### config.mk
export PLATFORM = asap7
export DESIGN_NAME = dac_frame_scheduler
export DESIGN_NICKNAME = d
export VERILOG_FILES = /design/src/rtl/dac_frame_scheduler.sv
export SDC_FILE = /design/constraint.sdc
export NUM_CORES = 1
export LEC_CHECK = 0
export ABC_CLOCK_PERIOD_IN_PS = 190
export BUFFER_PORTS_ARGS = -buffer_cell BUFx2_ASAP7_75t_R
export CAP_MARGIN = 15
export CELL_PAD_IN_SITES_DETAIL_PLACEMENT = 1
export CELL_PAD_IN_SITES_GLOBAL_PLACEMENT = 1
export CORE_ASPECT_RATIO = 0.6
export CORE_MARGIN = 1.5
export CORE_UTILIZATION = 25
export CORNER = BC
export DETAILED_ROUTE_END_ITERATION = 10
export GPL_ROUTABILITY_DRIVEN = 0
export HOLD_SLACK_MARGIN = 10.0
export PLACE_DENSITY_LB_ADDON = 0.1
export SETUP_SLACK_MARGIN = 2.0
export SLEW_MARGIN = 20
export SYNTH_ARGS = -nofsm -noshare
export SYNTH_HDL_FRONTEND = slang
export SYNTH_SLANG_ARGS = --single-unit
### constraint.sdc
# times in ps, capacitances in fF
create_clock -name clk -period 190 [get_ports clk]
set_input_delay 28.5 -clock clk [delete_from_list [all_inputs] [get_ports clk]]
set_output_delay 28.5 -clock clk [all_outputs]
set_load 0.5 [all_outputs]
### src/rtl/dac_frame_scheduler.sv
// Round-robin arbiter and serializer: packs DDS channel A/B samples into
// header-prefixed command frames and shifts them MSB-first to a serial DAC.
module dac_frame_scheduler #(
   parameter int M       = 12,
   parameter int CLK_DIV = 2,
   parameter int GAP     = 2
) (
   input  logic         clk,
   input  logic         rst_n,
   input  logic         en,
   input  logic [M-1:0] a_data,
   input  logic         a_valid,
   output logic         a_ready,
   input  logic [M-1:0] b_data,
   input  logic         b_valid,
   output logic         b_ready,
   input  logic         cfg_buf,
   input  logic         cfg_ga_n,
   input  logic         cfg_shdn_n,
   output logic         sclk,
   output logic         sdi,
   output logic         cs_n,
   output logic         busy,
   output logic         frame_done
);

   localparam int F     = M + 4;
   localparam int BIT_W = $clog2(F);
   localparam int DIV_W = (CLK_DIV > 1) ? $clog2(CLK_DIV) : 1;
   localparam int GAP_W = (GAP > 1) ? $clog2(GAP) : 1;

   localparam logic [BIT_W-1:0] BIT_LAST = BIT_W'(F - 1);
   localparam logic [DIV_W-1:0] DIV_LAST = DIV_W'(CLK_DIV - 1);
   localparam logic [GAP_W-1:0] GAP_LAST = GAP_W'(GAP - 1);

   typedef enum logic [1:0] {S_IDLE, S_SHIFT, S_GAP} state_t;

   state_t           state;
   logic             last;
   logic             phase;
   logic [BIT_W-1:0] bit_cnt;
   logic [DIV_W-1:0] div_cnt;
   logic [GAP_W-1:0] gap_cnt;
   logic [F-1:0]     shreg;
   logic             grant_a;
   logic             grant_b;
   logic             bit_end;

   // Grant only from IDLE; on a tie the channel that did not go last wins.
   always_comb begin
      grant_a = 1'b0;
      grant_b = 1'b0;
      if (rst_n && state == S_IDLE && en) begin
         if (a_valid && (!b_valid || last))
            grant_a = 1'b1;
         else if (b_valid)
            grant_b = 1'b1;
      end
   end

   assign a_ready = grant_a;
   assign b_ready = grant_b;
   assign bit_end = (state == S_SHIFT) && phase && (div_cnt == DIV_LAST);

   always_ff @(posedge clk) begin
      if (!rst_n) begin
         state      <= S_IDLE;
         cs_n       <= 1'b1;
         sclk       <= 1'b0;
         sdi        <= 1'b0;
         busy       <= 1'b0;
         frame_done <= 1'b0;
         last       <= 1'b1;
         phase      <= 1'b0;
         bit_cnt    <= '0;
         div_cnt    <= '0;
         gap_cnt    <= '0;
      end else begin
         frame_done <= 1'b0;
         case (state)
            S_IDLE: begin
               if (grant_a || grant_b) begin
                  state   <= S_SHIFT;
                  cs_n    <= 1'b0;
                  sclk    <= 1'b0;
                  sdi     <= grant_b;
                  busy    <= 1'b1;
                  last    <= grant_b;
                  phase   <= 1'b0;
                  bit_cnt <= '0;
                  div_cnt <= '0;
               end
            end
            S_SHIFT: begin
               if (div_cnt == DIV_LAST) begin
                  div_cnt <= '0;
                  if (!phase) begin
                     phase <= 1'b1;
                     sclk  <= 1'b1;
                  end else begin
                     phase <= 1'b0;
                     sclk  <= 1'b0;
                     if (bit_cnt == BIT_LAST) begin
                        state      <= S_GAP;
                        cs_n       <= 1'b1;
                        sdi        <= 1'b0;
                        frame_done <= 1'b1;
                        gap_cnt    <= '0;
                     end else begin
                        // Next bit appears on sdi while sclk is back low.
                        bit_cnt <= bit_cnt + 1'b1;
                        sdi     <= shreg[F-2];
                     end
                  end
               end else begin
                  div_cnt <= div_cnt + 1'b1;
               end
            end
            S_GAP: begin
               if (gap_cnt == GAP_LAST) begin
                  state <= S_IDLE;
                  busy  <= 1'b0;
               end else begin
                  gap_cnt <= gap_cnt + 1'b1;
               end
            end
            default: state <= S_IDLE;
         endcase
      end
   end

   // Frame payload needs no reset: it is loaded on every accept.
   always_ff @(posedge clk) begin
      if (grant_a || grant_b)
         shreg <= {grant_b, cfg_buf, cfg_ga_n, cfg_shdn_n, grant_b ? b_data : a_data};
      else if (bit_end)
         shreg <= {shreg[F-2:0], 1'b0};
   end

endmodule

==> impl_metrics.toml, run 1 <==
[status]
outcome = "finished, final reports clean"

[drt]
drc = 0
num_vias = 1943
wl_per_cell_um = 2.09
drt_iter0_drc = 48
drtPass1Iterations = 4
route.layer.m2.wl_um = 302
route.m4.wl_um = 44
vias_per_cell = 6.52
drt.antenna.violating_nets = 0
routed_wl_um = 624
m3_length_um = 247

[grt]
busiest_layer = "M2"
grt_use_m2_pct = 12.4
grt_use_total_pct = 4.86
grt_overflow_total = 0
grt_pass1_vias = 1903
grt_pass1_wl_um = 974
use_m4_pct = 1.97
grt_max_degree = 16
globalRoutem3Util_pct = 7.82

[floorplanning]
die_area_um2 = 160
dieWidth_um = 15.4
io_pins = 39
rows = 27
fp.dieH_um = 10.4
start_util_pct = 25.5
core_area_um2 = 89.8

[cts]
numCtsBuffers = 5
cts_tree = "built"
cts.path.max_buffers = 2
cts_root_buf = "BUFx4"
clock_sinks = 29
cts.reportedPaths.clkPinSlew_ps = 14
insertion_delay_ps = 40
htreeDepth = 2

[finish]
drive_gt1_share_pct = 45.5
final_common_cell = "BUFx2"
multi_input_area_um2 = 12.1
n_fill_cell = 523
seqCellArea_um2 = 8.49
stdcell_area_um2 = 29.4
final_cell_mix = "51 x BUFx2, 27 x DFFHQNx1, 21 x BUFx3"
nNetsFinal = 275
area_delta_synth_final_pct = 28.3
antenna_cells = 0

[setup_path]
worstPathMaxFanout = 6
arrival_ps = 150
crit_type = "register to output pin"
critPathRequiredTime_ps = 162
end_kind = "output pin"
start_kind = "register"

[synth]
synth.area.top_cells = "DFFHQNx1 37%, AOI21x1 6.6%, AND4x1 6.2%"
yosys.area_share.simple_pct = 22.7
ys_warn_count = 1
synth_seq_cells = 29
synth-xor-area-share_pct = 0
yosysTopAreaCell = "DFFHQNx1"
synth_compound_area_share_pct = 30.3
avgSynthCellArea_um2 = 0.127
synthAdderAreaFrac_pct = 0
synthDistinctLibCells = 25
syn-cell-area_um2 = 22.9
synth_nets = 212
ys_seq_area_share_pct = 36.9
syn_inst = 180
netlist.area_leader.share_pct = 36.9
synth_comb_area_leader = "compound AO/OA/AOI/OAI gates"

[place]
dp_hpwl_um = 474
numPortBuffers = 38
dpl_cell_area_um2 = 27.3

[timing]
post-route-period-util_pct = 93.7
worst_slew_pin_slew_ps = 58.8
rsz0062_at_grt = "no"
finalClockSkew_ps = 2.12
finalMaxSlewViolations = 0
hold_viol = 0
fmax_mhz = 5610
setup_viol = 0
setup_tns_ps = 0
slew_headroom_pct = 81.6
hold_ws_ps = 11.6
layout_min_cycle_time_ps = 178

[min_path]
hold_path.class = "primary input to register"

[flow_run]
max_cap_viol_count = 0

[pwr]
powerDensity_nw_per_um2 = 19600
peakVddDrop_mv = 3.31
totalPowerFinal_uw = 577
p_leak_uw = 0.0179
through the flow:
step | instances | util, % | setup slack (ps)
floorplan | 180 | - | 20.4
global placement | 273 | 30.4 | 20.3
detailed placement | 273 | 30.4 | 17.0
CTS | 297 | 32.7 | 2.48
global route | 298 | 32.7 | 6.28
finish | 298 | 32.7 | 11.9
kinds of logic (layout without fill, tap and decap cells):
kind of cell    after synthesis  count (layout)
simple gates                 56              56
buf+inv                      35              99
flops                        29              29
compound gates               60              60
power by group:
group	internal, µW	switching, µW	leakage (µW)
Clock	83.0	79.3	0.000511
Combinational	68.7	49.1	0.0128
Sequential	274	23.0	0.00464
Total	426	151	0.0179
state kept, by name, summed over array words and instances, names as in the netlist:
signal,count
bit_cnt,4
busy,1
cs_n,1
div_cnt,1
frame_done,1
gap_cnt,1
last,1
phase,1
sdi,1
shreg,15
state,2
path summary, 6_finish.rpt:
check | start | to | slack (ps) | depth (start not counted)
worst max-delay path | last | a_ready | 12 | 4
worst min register to register | shreg[1] | shreg[1] | 36 | 1
worst min-delay path | a_data[3] | shreg[3] | 12 | 3
worst max register to register | state[0] | bit_cnt[1] | 16 | 5
final cells by class:
type | instances | area share [%]
well taps | 54 | 5.36
multi-input cells | 116 | 41.3
inverters | 21 | 3.32
repair buffers | 70 | 18.7
flip-flops and latches | 29 | 28.9
clock buffers | 8 | 2.48
per-layer routing:
layer / vias to the layer above / share of wire (%)
M1: 784 / -
M2: 1051 / 48
M3: 83 / 40
M4: 25 / 7.1
M5: 0 / 4.6
M6: 0 / 0
M7: - / 0
cells in the mapped netlist:
master    count
OAI22x1       2
AO32x2        1
INVx4         1
AND3x1       16
BUFx6f        4
OR3x1         5
BUFx3         3
AO221x1       7
OA21x2       11
BUFx2         7
OR2x2         1
INVx1        20
DFFHQNx1     29
AO32x1        6
OAI21x1       2
NAND2x1       9
AOI21x1      13
AND2x4        1
OR4x1         2
AND4x1       14
AO22x1        2
OA211x2       9
NOR2x1        3
AO21x1        7
AND2x2        5
repair_timing:
action                                 in CTS  in global routing
setup buffers                               6                  2
cloned                                      0                  0
pin swaps                                   2                  1
hold buffers                               10                  0
setup endpoints to repair                   2                  2
resized for setup                           5                  1
endpoints found under the hold margin      10                  0
worst max-delay path, cell delays in order (launching register included):
cell      delay (ps)
DFFHQNx2          52
INVx2             11
OA21x2            18
AND2x2            15
BUFx2             12
(Power assumes the default switching activity.)
==> inputs of run 2 (changes only) <==
--- a/config.mk
+++ b/config.mk
@@ -16,2 +16,3 @@
 export CORNER = BC
+export CTS_CLUSTER_SIZE = 28
 export DETAILED_ROUTE_END_ITERATION = 10
==> constraint.sdc (replaced) <==
# times in ps, capacitances in fF
create_clock -name clk -period 190 [get_ports clk]
set_input_delay 9.5 -clock clk [delete_from_list [all_inputs] [get_ports clk]]
set_output_delay 9.5 -clock clk [all_outputs]
set_load 0.5 [all_outputs]
==> run 2 against run 1 <==
  * Core utilization up 3.4 points
  * Register-to-register slack worse by 6 ps
  * Count of clock-buffer cells in the layout unchanged
  * Routed wire length down 0.32%
  * Combinational power up 24%
  * Non-clock buffer count up 38
  * Worst setup slack worse by 2.1 ps
  * First-iteration DRC count down 35%
  * Global-route usage up 0.075 points
  * Hold slack better by 0.16 ps
==> impl_metrics.toml, run 2 (synthesized netlist as in run 1, its figures left out) <==
[status]
outcome = "finished, final reports clean"

[cts]
cts_tree = "built"
cts.path.max_buffers = 2
htreeDepth = 2
insertion_delay_ps = 41
cts.reportedPaths.clkPinSlew_ps = 15
numCtsBuffers = 5
clock_sinks = 29
cts_root_buf = "BUFx4"

[finish]
area_delta_synth_final_pct = 41.7
final_cell_mix = "90 x BUFx2, 28 x DFFHQNx1, 19 x INVx1"
reg_top3 = "shreg: 15 flops, bit_cnt: 4 flops, state: 2 flops"
final_common_cell = "BUFx2"
drive_gt1_share_pct = 52.5
seqCellArea_um2 = 8.47
final_util_pct = 36.2
antenna_cells = 0
nNetsFinal = 313
n_fill_cell = 579
multi_input_area_um2 = 12.1
largest_reg_flops = 15
regMostFlops = "shreg"

[drt]
routed_wl_um = 622
drt_iter0_drc = 31
vias_per_cell = 6.15
drtPass1Iterations = 4
drt.antenna.violating_nets = 0
num_vias = 2068
drc = 0
wl_per_cell_um = 1.85

[timing]
worst_slew_pin_slew_ps = 42.2
hold_viol = 0
post-route-period-util_pct = 94.8
slew_headroom_pct = 86.8
rsz0062_at_grt = "no"
finalMaxSlewViolations = 0
setup_viol = 0
setup_tns_ps = 0
fmax_mhz = 5550
finalClockSkew_ps = 2.56
layout_min_cycle_time_ps = 180

[pwr]
switchingPower_uw = 163
power_frac_comb_pct = 22.5
clkPwrFrac_pct = 32.0
pwr-share-seq_pct = 45.5
powerDensity_nw_per_um2 = 20000
p_leak_uw = 0.0200
power_switching_share_pct = 25.1
peakVddDrop_mv = 3.54
p_int_uw = 487

[grt]
grt_use_total_pct = 4.93
grt_overflow_total = 0
grt_pass1_vias = 2087
grt_max_degree = 16
grt_pass1_wl_um = 992

[floorplanning]
die_area_um2 = 160
dieWidth_um = 15.4
rows = 27
core_area_um2 = 89.8
io_pins = 39
start_util_pct = 25.5
fp.dieH_um = 10.4

[min_path]
hp-start = "a_valid"
hold_depth = 4
hold_path.class = "primary input to register"
whs_endpoint = "last"

[setup_path]
r2r-start = "state[1]"
start_kind = "register"
arrival_ps = 171
reg2reg_depth = 7
critPathRequiredTime_ps = 181
crit_type = "register to output pin"
end_kind = "output pin"
r2r-end = "shreg[4]"
reg2reg_slack_ps = 10
worstPathMaxFanout = 9

[place]
dp_hpwl_um = 468
numPortBuffers = 38

[flow_run]
max_cap_viol_count = 0
[run 2: cell types whose count changed in the layout (fill, tap and decap cells not counted)]
| cell | before | now |
|---|---|---|
| DFFHQNx1 | 27 | 28 |
| BUFx2 | 51 | 90 |
| BUFx3 | 21 | 15 |
| BUFx12 | 0 | 1 |
| BUFx6f | 1 | 3 |
| DFFHQNx2 | 2 | 1 |
| BUFx4f | 0 | 2 |
[run 2: timing repair]
item	in CTS	in global routing
resized for setup	2	6
setup buffers	2	0
cloned	0	0
endpoints found under the hold margin	25	0
setup endpoints to repair	2	4
pin swaps	0	1
hold buffers	52	0
[run 2: worst max-delay path by stage]
stage / cells after the start / start / to
global placement: 5 / state[1] / shreg[1]
CTS: 4 / state[1] / b_ready
finish: 4 / state[1] / b_ready
floorplan: 6 / state[1] / bit_cnt[1]
global route: 4 / state[1] / b_ready
detailed placement: 4 / state[0] / bit_cnt[1]
[run 2: final cells by class]
class	count	area share [%]
Timing Repair Buffer	108	25.6
Sequential cell	29	26.1
Clock buffer	8	3.01
Inverter	21	3.01
Tap cell	54	4.85
Multi-Input combinational cell	116	37.4
[run 2: power by group through the flow]
stage	logic (µW)	clock network, µW	registers (µW)
floorplan	80.6	0	301
global placement	109	0	304
detailed placement	110	0	304
CTS	146	210	296
global route	154	219	298
finish	146	208	296
[run 2: per-layer routing]
metal  wire length (µm)  part of all wire (%)  GRT usage [%]
M5                   31                   5.0           2.14
M3                  259                    42           8.39
M4                   34                   5.5           1.92
M2                  298                    48           11.8
M7                    0                     0              0
M6                    0                     0              0
[run 2: stage by stage]
step / std cells / hold WS (ps) / setup WS [ps] / total power, µW / cell area (µm²)
floorplan: 180 / 10.7 / 20.4 / 382 / 22.9
global placement: 274 / 28.9 / 21.1 / 414 / 27.4
detailed placement: 274 / 29.0 / 19.3 / 414 / 27.4
CTS: 336 / 10.6 / 6.53 / 653 / 32.3
global route: 336 / 10.5 / 2.76 / 671 / 32.5
finish: 336 / 11.7 / 9.81 / 651 / 32.5
[run 2: critical path, cell delays in order, from the launching register on]
cell and delay, ps:
DFFHQNx2 43, AND4x2 33, BUFx6f 17, AND2x4 18
BUFx2 15
==> inputs of run 3 (changes only) <==
==> constraint.sdc (replaced) <==
# times in ps, capacitances in fF
create_clock -name clk -period 190 [get_ports clk]
set_input_delay 38 -clock clk [delete_from_list [all_inputs] [get_ports clk]]
set_output_delay 38 -clock clk [all_outputs]
set_load 0.5 [all_outputs]
==> run 3 against run 2 <==
  * The flow now finishes with violations (negative setup slack)
  * Maximum frequency decreased by 7.5%
  * Clock skew fell by 0.33 ps
  * Count of clock-buffer cells in the layout unchanged
  * Routed wire length is 2.7% higher
  * Worst setup slack lost 15 ps
  * Flip-flop and latch count unchanged
  * Core utilization is 4.0 points lower
  * Register-to-register slack worse by 3 ps
  * Critical path depth did not move
  * Sequential power about the same
  * Largest cell class unchanged
  * Highest routed layer unchanged
==> impl_metrics.toml, run 3 (synthesized netlist as in run 1, its figures left out) <==
[status]
outcome = "complete, but fails checks"
violations = "negative setup slack"

[timing]
fmax_mhz = 5130
finalMaxSlewViolations = 0
setup_viol = 1
finalClockSkew_ps = 2.24
fin_ws_ps = -4.76
setup_tns_ps = -4.76
layout_min_cycle_time_ps = 195
hold_viol = 0
worst_slew_pin_slew_ps = 52.1
post-route-period-util_pct = 103
rsz0062_at_grt = "yes"
slew_headroom_pct = 83.7

[grt]
grt_use_total_pct = 5.02
grt_pass1_wl_um = 994
grt_pass1_vias = 1919
grt_overflow_total = 0
grt_max_degree = 16

[setup_path]
reg2reg_depth = 7
worstPathMaxFanout = 6
endpoint = "a_ready"
reg2reg_slack_ps = 8
critPathRequiredTime_ps = 152
cpMostUsedCell = "BUFx6f"
critPathLaunch = "state[0]"
arrival_ps = 157
crit_type = "register to output pin"
max_stage_delay_ps = 41
worst_path_max_delay_cell = "DFFHQNx1"
end_kind = "output pin"
path_cells = "AND4x2 -> BUFx6f -> AND2x4 -> BUFx6f"
start_kind = "register"
r2r-end = "shreg[1]"
r2r-start = "state[1]"
path_delay_family = "simple AND/OR/NAND/NOR gates"
path_buf_inv = 2
cp.depth = 4

[finish]
largest_reg_flops = 15
antenna_cells = 0
n_fill_cell = 529
nNetsFinal = 265
stdcell_count = 288
regMostFlops = "shreg"
drive_gt1_share_pct = 42.3
final_common_cell = "BUFx2"
area_delta_synth_final_pct = 26.2
reg_top3 = "shreg: 15 flops, bit_cnt: 4 flops, state: 2 flops"
final_cell_mix = "39 x BUFx2, 28 x DFFHQNx1, 20 x INVx1, 20 x BUFx3, 16 x AND3x1"

[pwr]
p_leak_uw = 0.0177
totalPowerFinal_uw = 578
peakVddDrop_mv = 3.15
powerDensity_nw_per_um2 = 20000

[cts]
cts_tree = "built"
htreeDepth = 2
cts.path.max_buffers = 2
cts_root_buf = "BUFx4"
clock_sinks = 29
cts.reportedPaths.clkPinSlew_ps = 14
numCtsBuffers = 5
insertion_delay_ps = 40

[floorplanning]
start_util_pct = 25.5
dieWidth_um = 15.4
die_area_um2 = 160
rows = 27
core_area_um2 = 89.8
io_pins = 39
fp.dieH_um = 10.4

[flow_run]
max_cap_viol_count = 0

[drt]
drtPass1Iterations = 2
wl_per_cell_um = 2.22
drt.antenna.violating_nets = 0
vias_per_cell = 6.72
routed_wl_um = 639
drt_iter0_drc = 20
num_vias = 1936
drc = 0

[place]
place_ws_ps = 13.7
dp.cells = 272
dp_hpwl_um = 486
numPortBuffers = 38

[min_path]
hold_path.class = "primary input to register"
run 3: cell types whose count changed in the layout (fill, tap and decap cells not counted):
cell / previous run / this run
BUFx2: 90 / 39
BUFx3: 15 / 20
BUFx4f: 2 / 0
AND2x2: 5 / 4
AND2x4: 1 / 2
BUFx12: 1 / 0
BUFx6f: 3 / 4
INVx1: 19 / 20
INVx2: 1 / 0
run 3: layer usage:
layer,track usage (%),wire length (µm),vias up
M2,12.2,298,1046
M3,8.43,263,99
M5,1.90,27,0
M6,0,0,0
M4,2.17,49,27
M1,-,-,764
M7,0,0,-
run 3: power by group:
| group | switching (µW) | internal, µW |
|---|---|---|
| Combinational | 48.6 | 67.8 |
| Sequential | 23.3 | 274 |
| Clock | 81.0 | 83.0 |
run 3: layout make-up:
cell class                 count  area, µm²  area share (%)
multi-input combinational    116       12.2            42.2
sequential                    29       8.47            29.3
timing repair buffer          60       4.96            17.2
tap                           54       1.57            5.45
inverter                      21      0.962            3.33
clock buffer                   8      0.729            2.52
run 3: repair_timing:
action / 4_1_cts / 5_1_grt
hold buffers: 0 / 0
pin swaps: 4 / 1
resized for setup: 8 / 0
endpoints found under the setup margin: 2 / 2
setup buffers: 7 / 1
run 3: worst min path at each step:
stage,start,end,slack (ps),cells after the start
detailed placement,shreg[1],shreg[1],36,1
global placement,shreg[1],shreg[1],35,1
floorplan,shreg[2],shreg[2],34,1
global route,b_data[5],shreg[5],12,2
CTS,b_data[8],shreg[8],13,2
finish,b_data[8],shreg[8],14,2
run 3: through the flow:
| step | util (%) | cell area [µm²] | hold slack, ps |
|---|---|---|---|
| finish | 32.2 | 28.9 | 14.1 |
| global route | 32.2 | 28.9 | 12.0 |
| CTS | 32.1 | 28.8 | 12.7 |
| detailed placement | 30.3 | 27.2 | 36.3 |
| global placement | 30.3 | 27.2 | 35.1 |
| floorplan | - | 22.9 | 33.9 |
run 3: worst register-to-register path, stage by stage, from the launching register on:
cell	delay, ps
DFFHQNx1	40
BUFx3	16
BUFx6f	14
INVx4	8
OR4x1	35
BUFx3	25
OA21x2	23
OAI22x1	11
